## config.mk

```make
export PLATFORM = asap7
export DESIGN_NAME = alu_cmd_sequencer
export DESIGN_NICKNAME = d
export VERILOG_FILES = /design/src/rtl/alu_cmd_sequencer.sv
export SDC_FILE = /design/constraint.sdc
export NUM_CORES = 1
export LEC_CHECK = 0
export ABC_AREA = 1
export BUFFER_PORTS_ARGS = -buffer_cell BUFx2_ASAP7_75t_R
export CORE_MARGIN = 0.5
export CORE_UTILIZATION = 55
export CORNER = WC
export CTS_BUF_LIST = BUFx8_ASAP7_75t_R
export DETAILED_ROUTE_END_ITERATION = 8
export GPL_ROUTABILITY_DRIVEN = 0
export PLACE_DENSITY = 0.8
export SYNTH_ARGS = -nofsm -noshare
export SYNTH_HDL_FRONTEND = slang
export SYNTH_SLANG_ARGS = --single-unit
```

## constraint.sdc

```tcl
# times in ps, capacitances in fF
create_clock -name clk -period 410 [get_ports clk]
set_input_delay 61.5 -clock clk [delete_from_list [all_inputs] [get_ports clk]]
set_output_delay 61.5 -clock clk [all_outputs]
set_load 1 [all_outputs]
```

## src/rtl/alu_cmd_sequencer.sv

```systemverilog
// Command issue stage for the 8-bit ALU. It queues requests in a small FIFO,
// powers the ALU up, drives one command at a time, and returns one tagged
// result per command.
module alu_cmd_sequencer #(
  parameter int DEPTH   = 4,
  parameter int TIMEOUT = 8
) (
  input  logic       clk,
  input  logic       rst,
  input  logic       cmd_valid,
  output logic       cmd_ready,
  input  logic [2:0] cmd_op,
  input  logic [7:0] cmd_a,
  input  logic [7:0] cmd_b,
  input  logic [1:0] cmd_mode,
  output logic       alu_on,
  output logic [2:0] alu_in_sel,
  output logic [7:0] alu_num1,
  output logic [7:0] alu_num2,
  output logic [6:0] alu_out_sel,
  input  logic [7:0] alu_out,
  input  logic [1:0] alu_state,
  output logic       res_valid,
  output logic [7:0] res_data,
  output logic       res_err,
  output logic       res_timeout,
  output logic       busy
);

  localparam int AW = (DEPTH > 1) ? $clog2(DEPTH) : 1;
  localparam int CW = AW + 1;
  localparam int TW = $clog2(TIMEOUT) + 1;

  localparam logic [2:0] SEL_RST  = 3'b100;
  localparam logic [2:0] SEL_LOAD = 3'b010;
  localparam logic [2:0] SEL_HOLD = 3'b001;

  typedef struct packed {
    logic [2:0] op;
    logic [7:0] a;
    logic [7:0] b;
    logic [1:0] mode;
  } cmd_t;

  typedef enum logic [2:0] {
    S_PWRUP, S_IDLE, S_ISSUE, S_WAIT, S_RESP
  } state_t;

  state_t         state_q, state_d;
  cmd_t           fifo_q [DEPTH];
  cmd_t           head;
  logic [AW-1:0]  wptr_q, wptr_d, rptr_q, rptr_d;
  logic [CW-1:0]  count_q, count_d;
  logic           cmd_ready_q, cmd_ready_d;
  logic           busy_q, busy_d;
  logic           push, pop;
  logic [TW-1:0]  timer_q, timer_d;
  logic           off_q, off_d;   // ALU dropped to Off during WAIT
  logic           alu_on_q, alu_on_d;
  logic [2:0]     in_sel_q, in_sel_d;
  logic [7:0]     num1_q, num1_d, num2_q, num2_d;
  logic [6:0]     out_sel_q, out_sel_d;
  logic           res_valid_q, res_valid_d;
  logic [7:0]     res_data_q, res_data_d;
  logic           res_err_q, res_err_d;
  logic           res_to_q, res_to_d;

  assign push = cmd_valid & cmd_ready_q;
  assign head = fifo_q[rptr_q];

  // FIFO storage; contents need no reset since count gates every read
  always_ff @(posedge clk) begin
    if (push) fifo_q[wptr_q] <= '{op: cmd_op, a: cmd_a, b: cmd_b, mode: cmd_mode};
  end

  // FIFO pointer/count update; power-of-2 depth lets pointers wrap naturally
  always_comb begin
    wptr_d  = push ? wptr_q + AW'(1) : wptr_q;
    rptr_d  = pop  ? rptr_q + AW'(1) : rptr_q;
    count_d = count_q;
    case ({push, pop})
      2'b10:   count_d = count_q + CW'(1);
      2'b01:   count_d = count_q - CW'(1);
      default: count_d = count_q;
    endcase
    cmd_ready_d = (count_d != CW'(DEPTH));
  end

  // Next-state and registered-output logic of the issue FSM
  always_comb begin
    state_d     = state_q;
    pop         = 1'b0;
    timer_d     = timer_q;
    off_d       = off_q;
    alu_on_d    = alu_on_q;
    in_sel_d    = in_sel_q;
    num1_d      = num1_q;
    num2_d      = num2_q;
    out_sel_d   = out_sel_q;
    res_valid_d = 1'b0;
    res_data_d  = res_data_q;
    res_err_d   = res_err_q;
    res_to_d    = res_to_q;
    case (state_q)
      S_PWRUP: begin
        alu_on_d = 1'b1;
        in_sel_d = SEL_RST;
        if (alu_state == 2'b01) state_d = S_IDLE;
      end
      S_IDLE: begin
        in_sel_d = SEL_HOLD;
        if (count_q != '0) begin
          pop = 1'b1;
          if (head.op == 3'd7) begin
            // illegal op: answer straight away without touching the ALU
            state_d     = S_RESP;
            res_valid_d = 1'b1;
            res_data_d  = 8'h00;
            res_err_d   = 1'b1;
            res_to_d    = 1'b0;
          end else begin
            num1_d    = head.a;
            num2_d    = head.b;
            out_sel_d = 7'b1 << head.op;
            case (head.mode)
              2'd1:    in_sel_d = SEL_HOLD;
              2'd2:    in_sel_d = SEL_RST;
              default: in_sel_d = SEL_LOAD;
            endcase
            state_d = S_ISSUE;
          end
        end
      end
      S_ISSUE: begin
        // select pulse lasts this one cycle; operands stay until next pop
        in_sel_d = SEL_HOLD;
        timer_d  = '0;
        state_d  = S_WAIT;
      end
      S_WAIT: begin
        timer_d = timer_q + TW'(1);
        if (alu_state == 2'b10 || alu_state == 2'b11) begin
          state_d     = S_RESP;
          res_valid_d = 1'b1;
          res_data_d  = alu_out;
          res_err_d   = alu_state[0];
          res_to_d    = 1'b0;
        end else if (alu_state == 2'b00) begin
          state_d     = S_RESP;
          off_d       = 1'b1;
          alu_on_d    = 1'b1;
          res_valid_d = 1'b1;
          res_data_d  = 8'h00;
          res_err_d   = 1'b1;
          res_to_d    = 1'b0;
        end else if (timer_q == TW'(TIMEOUT - 1)) begin
          state_d     = S_RESP;
          res_valid_d = 1'b1;
          res_data_d  = 8'h00;
          res_err_d   = 1'b1;
          res_to_d    = 1'b1;
        end
      end
      S_RESP: begin
        state_d = off_q ? S_PWRUP : S_IDLE;
        off_d   = 1'b0;
      end
      default: state_d = S_PWRUP;
    endcase
    busy_d = (state_d != S_IDLE) || (count_d != '0);
  end

  // All state and outputs registered, cleared asynchronously
  always_ff @(posedge clk or negedge rst) begin
    if (!rst) begin
      state_q     <= S_PWRUP;
      wptr_q      <= '0;
      rptr_q      <= '0;
      count_q     <= '0;
      cmd_ready_q <= 1'b0;
      busy_q      <= 1'b0;
      timer_q     <= '0;
      off_q       <= 1'b0;
      alu_on_q    <= 1'b0;
      in_sel_q    <= SEL_RST;
      num1_q      <= '0;
      num2_q      <= '0;
      out_sel_q   <= '0;
      res_valid_q <= 1'b0;
      res_data_q  <= '0;
      res_err_q   <= 1'b0;
      res_to_q    <= 1'b0;
    end else begin
      state_q     <= state_d;
      wptr_q      <= wptr_d;
      rptr_q      <= rptr_d;
      count_q     <= count_d;
      cmd_ready_q <= cmd_ready_d;
      busy_q      <= busy_d;
      timer_q     <= timer_d;
      off_q       <= off_d;
      alu_on_q    <= alu_on_d;
      in_sel_q    <= in_sel_d;
      num1_q      <= num1_d;
      num2_q      <= num2_d;
      out_sel_q   <= out_sel_d;
      res_valid_q <= res_valid_d;
      res_data_q  <= res_data_d;
      res_err_q   <= res_err_d;
      res_to_q    <= res_to_d;
    end
  end

  assign cmd_ready   = cmd_ready_q;
  assign busy        = busy_q;
  assign alu_on      = alu_on_q;
  assign alu_in_sel  = in_sel_q;
  assign alu_num1    = num1_q;
  assign alu_num2    = num2_q;
  assign alu_out_sel = out_sel_q;
  assign res_valid   = res_valid_q;
  assign res_data    = res_data_q;
  assign res_err     = res_err_q;
  assign res_timeout = res_to_q;

endmodule

```

==> results of run 1 <==
[layer usage]
| metal | GRT usage | vias to the layer above | share of wire |
|---|---|---|---|
| M7 | 0 | - | 0 |
| M6 | 0 | 0 | 0 |
| M5 | 0.0310 | 0 | 0.022 |
| M4 | 0.0300 | 54 | 0.10 |
| M3 | 0.216 | 354 | 0.49 |
| M2 | 0.258 | 3386 | 0.39 |
| M1 | - | 2436 | - |
[per-stage QoR]
stage	setup TNS [ps]	std cells	area, um^2	setup WS, ps
6_report	-235	932	110	-12.7
5_1_grt	-743	932	110	-27.7
4_1_cts	-169	923	109	-10.3
3_5_place_dp	-99.4	881	103	-9.64
3_3_place_gp	0	881	103	5.95
2_1_floorplan	-546	712	94.6	-33.9
[area by class of cell]
| type | count | area [um^2] | area share |
|---|---|---|---|
| flip-flops and latches | 138 | 45.0 | 0.411 |
| multi-input cells | 410 | 40.5 | 0.369 |
| inverters | 73 | 3.54 | 0.0324 |
| clock buffers | 17 | 2.97 | 0.0272 |
| well taps | 94 | 2.74 | 0.0250 |
| clock inverters | 15 | 1.44 | 0.0132 |
| tie cells | 54 | 2.36 | 0.0216 |
| repair buffers | 131 | 11.0 | 0.101 |
[path summary, 6_finish.rpt]
| path | from | to | cells past startpoint |
|---|---|---|---|
| setup / recovery | rptr_q[1] | alu_num2[6] | 8 |
| hold / removal | rst | res_timeout | 2 |
| setup reg to reg | rptr_q[1] | alu_num2[6] | 8 |
| hold reg to reg | res_data[5] | res_data[5] | 1 |
| max in group asynchronous | rst | alu_num1[4] | 3 |
| min in group clk | cmd_b[3] | fifo_q[0][5] | 2 |
[report_power, final]
part           total (uW)  internal [uW]  switching (uW)  leakage, uW
clock                 246            123             123       0.0753
combinational         852            415             436        0.675
sequential            680            566             113        0.376
total                1780           1100             672         1.13
[flip-flops by register name, summed over array words and instances (netlist names)]
name and flops:
alu_in_sel 3, alu_num1 8, alu_num2 8, alu_on 1, alu_out_sel 7, busy 1, cmd_ready 1, count_q 3
fifo_q 84, off_q 1, res_data 8, res_err 1, res_timeout 1, res_valid 1, rptr_q 2, state_q 2
timer_q 4, wptr_q 2
[layout by cell type, fill, tap and decap left out, types with 5 or more instances in the layout]
master | synthesis | layout
DFFHQNx1 | 84 | 84
AO21x1 | 99 | 99
BUFx2 | 32 | 108
AO32x1 | 17 | 17
AND3x1 | 21 | 21
AND2x2 | 7 | 6
OAI22x1 | 19 | 19
DFFASRHQNx1 | 54 | 54
BUFx6f | 0 | 10
BUFx8 | 0 | 17
XOR2x2 | 5 | 5
BUFx3 | 2 | 7
INVx1 | 69 | 65
AO21x2 | 9 | 9
TIEHIx1 | 1 | 54
NOR2x1 | 104 | 104
INVx3 | 0 | 5
OAI21x1 | 15 | 15
NAND3x1 | 6 | 6
INVx2 | 1 | 8
NAND2x1 | 65 | 64
AOI21x1 | 20 | 20
[timing repair]
action | CTS | global route
hold endpoints to repair | 21 | 0
setup endpoints to repair | 33 | 63
hold buffers | 9 | 0
setup buffers | 1 | 8
cloned | 0 | 1
gates resized for setup | 1 | 8
pin swaps | 2 | 8
[critical path: stages (launching register included)]
cell         delay (ps)
DFFASRHQNx1         123
INVx4                36
NOR2x1               27
OAI22x1              34
NOR2x2               31
NAND2x2              32
BUFx6f               40
AND3x1               41
AO21x1               25
[kinds of logic (layout without fill, tap and decap cells)]
family | count (synthesis) | in the layout | share of synthesized area
flip-flops | 138 | 138 | 0.488
other | 1 | 54 | 0.000475
buffers and inverters | 110 | 236 | 0.0733
XOR/XNOR | 6 | 6 | 0.0104
AO/OA/AOI/OAI | 188 | 188 | 0.212
AND/OR/NAND/NOR | 216 | 216 | 0.215
==> results.toml, run 1 <==
[status]
outcome = "finished with violations"
failed_checks = "negative setup slack"

[sta]
period_minus_slack_ps = 423
drv_slew = 0
max_slew_margin = 0.599
hold_viol_final = 0
finalCritPeriodShare = 1.03
fmax_mhz = 2370
skew_ps = 5.84
finalSetupViolCount = 31
tightest_slew_ps = 128
layout_setup_ws_ps = -12.7
holdWs_ps = 4.21
rsz0062_at_grt = "true"

[detailed_routing]
wl_mm = 1.65
drt_first_pass_iters = 3
wl_m2_um = 638
routed-wl-m4_um = 169
drt_iter0_drc = 82
ant_nets = 0
avgRoutedWirePerCell_um = 1.77
drc = 0
vias = 6230
dr_wl_m3_um = 807
routed_via_density = 6.68

[power_and_ir_drop]
peakVddDrop_mv = 4.62
power.leakage_uw = 1.13
p_total_uw = 1780
pwr_density_cell_nw_per_um2 = 16200

[clock_network]
clk_latency_ps = 89
numCtsBuffers = 17
clk_path_buf_depth = 2
clk_pin_slew_worst_paths_ps = 24
cts-root-buf = "BUFx8"
cts_tree = "done"
clock-sinks = 138
htree_num_levels = 4

[worst_setup_path]
cp-end-kind = "flop"
critical_path_class = "flop to flop"
critical_path_required_ps = 470
worst-endpoint-arrival_ps = 482
r2r_slack_ps = -13
crit_path_start_kind = "flop"
path_max_fanout = 16

[logic_synthesis]
synthCells = 659
synth_largest_area_cell = "DFFHQNx1"
yosysMostFrequentCell = "NOR2x1"
ys_types = 36
synth_seq_cells = 138
yosys_warnings = 1
syn_area_um2 = 92.1
async_flop_share = 0.391
synth_area_leaders = "DFFHQNx1 27%, DFFASRHQNx1 22%, NOR2x1 9.9%"
avgSynthCellArea_um2 = 0.140
yosysSeqAreaShare = 0.488
synth_commonest_cells = "104 x NOR2x1, 99 x AO21x1, 84 x DFFHQNx1, 69 x INVx1, 65 x NAND2x1"
synth_top_flop_cell = "DFFHQNx1"
netlist.area_leader.share = 0.266

[cells_and_area]
nFillCells = 798
antenna_cells = 0
fin_nets = 859
area_growth_pct = 18.9
fin_util = 0.671
drive_gt1_frac = 0.245

[global_routing]
grtUsageTotal = 0.109
grt_pass1_vias = 5864
grt_pass1_wl_mm = 2.73
grt_max_degree = 43
overflow = 0

[floorplan]
die_area_um2 = 194
core_area_um2 = 163
die_w_um = 13.9
row_count = 47
io-pin-count = 74
initial_core_util = 0.565
dieHeight_um = 13.9

[min_path]
hold_path.class = "input port to asynchronous set/reset pin"

[placed_design]
io_buffers = 73
hpwl_mm = 1.18

[job]
drv_cap = 0
No activity file was read; power rests on OpenSTA's default activity.
==> inputs of run 2 (changes only) <==
- GPL_TIMING_DRIVEN: not set -> 0
- RECOVER_POWER: not set -> 50
==> run 2 against run 1 <==
The run still ends with negative setup slack unresolved. Cell count grew 1.8%. Critical path depth grew 2. Clock skew shrank 0.20 ps. Clock-buffer cell count grew 4. First-iteration DRC count grew 28%. Critical endpoint is now alu_out_sel[1]. Largest cell class unchanged. Largest power group unchanged. Highest routed layer unchanged.
==> results.toml, run 2 (same netlist as run 1, synthesis figures left out) <==
[sta]
fmax_mhz = 2290
hold_viol_final = 0
skew_ps = 5.65
period_minus_slack_ps = 437
finalSetupTns_ps = -722
layout_setup_ws_ps = -27.1
max_slew_margin = 0.359
drv_slew = 0
rsz0062_at_grt = "true"
tightest_slew_ps = 205
finalCritPeriodShare = 1.07
finalSetupViolCount = 55

[floorplan]
die_area_um2 = 194
dieHeight_um = 13.9
row_count = 47
core_area_um2 = 163
die_w_um = 13.9
initial_core_util = 0.565
io-pin-count = 74

[detailed_routing]
drt_iter0_drc = 105
routed_via_density = 6.72
drc = 0
avgRoutedWirePerCell_um = 1.90
wl_mm = 1.81
vias = 6374
drt_first_pass_iters = 2
ant_nets = 0

[worst_setup_path]
max_stage_delay_ps = 93
crit_path_start_kind = "flop"
r2r_slack_ps = -27
worst-endpoint-arrival_ps = 490
critical_path_class = "flop to flop"
path_max_fanout = 6
critPathSlowestCell = "DFFASRHQNx1"
rr_startpoint = "rptr_q[0]"
cp-end-kind = "flop"
cp_common_cell = "BUFx12f"
ff2ff_path_depth = 10
crit_chain = "BUFx12 -> BUFx12f -> OAI21x1 -> AOI21x1 -> NOR2x2 -> NAND2x2 -> AND2x6 -> BUFx3 -> BUFx12f -> OAI22x1"
rr_endpoint = "alu_out_sel[1]"
critical_path_required_ps = 462

[clock_network]
numCtsBuffers = 17
clock-sinks = 138
cts_tree = "done"
clk_pin_slew_worst_paths_ps = 23
cts-root-buf = "BUFx8"
htree_num_levels = 4
clk_latency_ps = 89
clk_path_buf_depth = 2

[global_routing]
grt_pass1_vias = 5985
overflow = 0
grt_pass1_wl_mm = 2.86
grt_max_degree = 33
grtUsageTotal = 0.117

[cells_and_area]
area_growth_pct = 21.0
regMostFlops = "fifo_q"
stdcell_count = 949
drive_gt1_frac = 0.260
fin_nets = 878
final_common_cell = "BUFx2"
layout_common_cells = "114 x BUFx2, 102 x NOR2x1, 99 x AO21x1"
largest_register_ffs = 84
antenna_cells = 0
fin_util = 0.683

[status]
failed_checks = "negative setup slack"
outcome = "finished with violations"

[placed_design]
hpwl_mm = 1.28
dp_cells = 880
io_buffers = 73

[min_path]
hold_depth = 2
hold_path.class = "input port to flop"
min_from = "cmd_b[6]"
whs_endpoint = "fifo_q[3][8]"

[power_and_ir_drop]
power.internal_uw = 1150
clkPwrFrac = 0.134
combPwrFrac = 0.496
p_total_uw = 1830
netSwitchingPower_uw = 679
seqPwrFrac = 0.370
pwr_density_cell_nw_per_um2 = 16400
switching_share = 0.371
power.leakage_uw = 1.16
peakVddDrop_mv = 4.50

[job]
drv_cap = 0
## run 2: power groups by stage
| stage | clock [uW] | sequential, uW | combinational, uW |
|---|---|---|---|
| floorplan | 0 | 678 | 681 |
| global placement | 0 | 687 | 801 |
| detailed placement | 0 | 690 | 814 |
| CTS | 248 | 678 | 861 |
| global route | 258 | 685 | 950 |
| finish | 246 | 677 | 908 |
## run 2: layout make-up
type / instances / area [um^2]
sequential: 138 / 45.0
tap: 94 / 2.74
multi-input combinational: 410 / 40.8
timing repair buffer: 113 / 8.76
clock buffer: 21 / 3.67
tie: 54 / 2.36
buffer: 37 / 4.01
inverter: 73 / 3.60
fill: 777 / 51.6
clock inverter: 9 / 0.496
## run 2: routing by layer
metal,vias to the layer above,wire length [um],global-route usage
M1,2471,-,-
M2,3425,671,0.280
M3,424,879,0.230
M4,54,212,0.0310
M5,0,45,0.0342
M6,0,0,0
M7,-,0,0
## run 2: timing repair
item,4_1_cts,5_1_grt
endpoints found under the setup margin,82,74
endpoints found under the hold margin,30,0
gates resized for setup,27,26
hold buffers,9,0
setup buffers,18,12
pin swaps,6,2
## run 2: through the flow
stage,worst slack [ps],hold WS [ps],area [um^2]
after floorplan,-33.9,18.7,94.6
after global placement,-70.7,82.9,103
after detailed placement,-79.6,81.8,103
after CTS,-18.7,4.85,110
after global routing,-37.0,6.54,111
final,-27.1,11.5,111
## run 2: critical path, delay by kind of cell (launching register included)
kind / cells / cell delay [ps]
simple gates: 3 / 101
compound gates: 3 / 56
buf+inv: 4 / 144
flops: 1 / 93
## run 2: worst max path at each step
stage	startpoint	cells past startpoint	endpoint
after floorplan	rptr_q[0]	10	state_q[1]
after detailed placement	rptr_q[0]	10	state_q[1]
final	rptr_q[0]	10	alu_out_sel[1]
after global placement	rptr_q[0]	10	state_q[1]
after CTS	rptr_q[1]	10	state_q[1]
after global routing	rptr_q[1]	10	state_q[1]
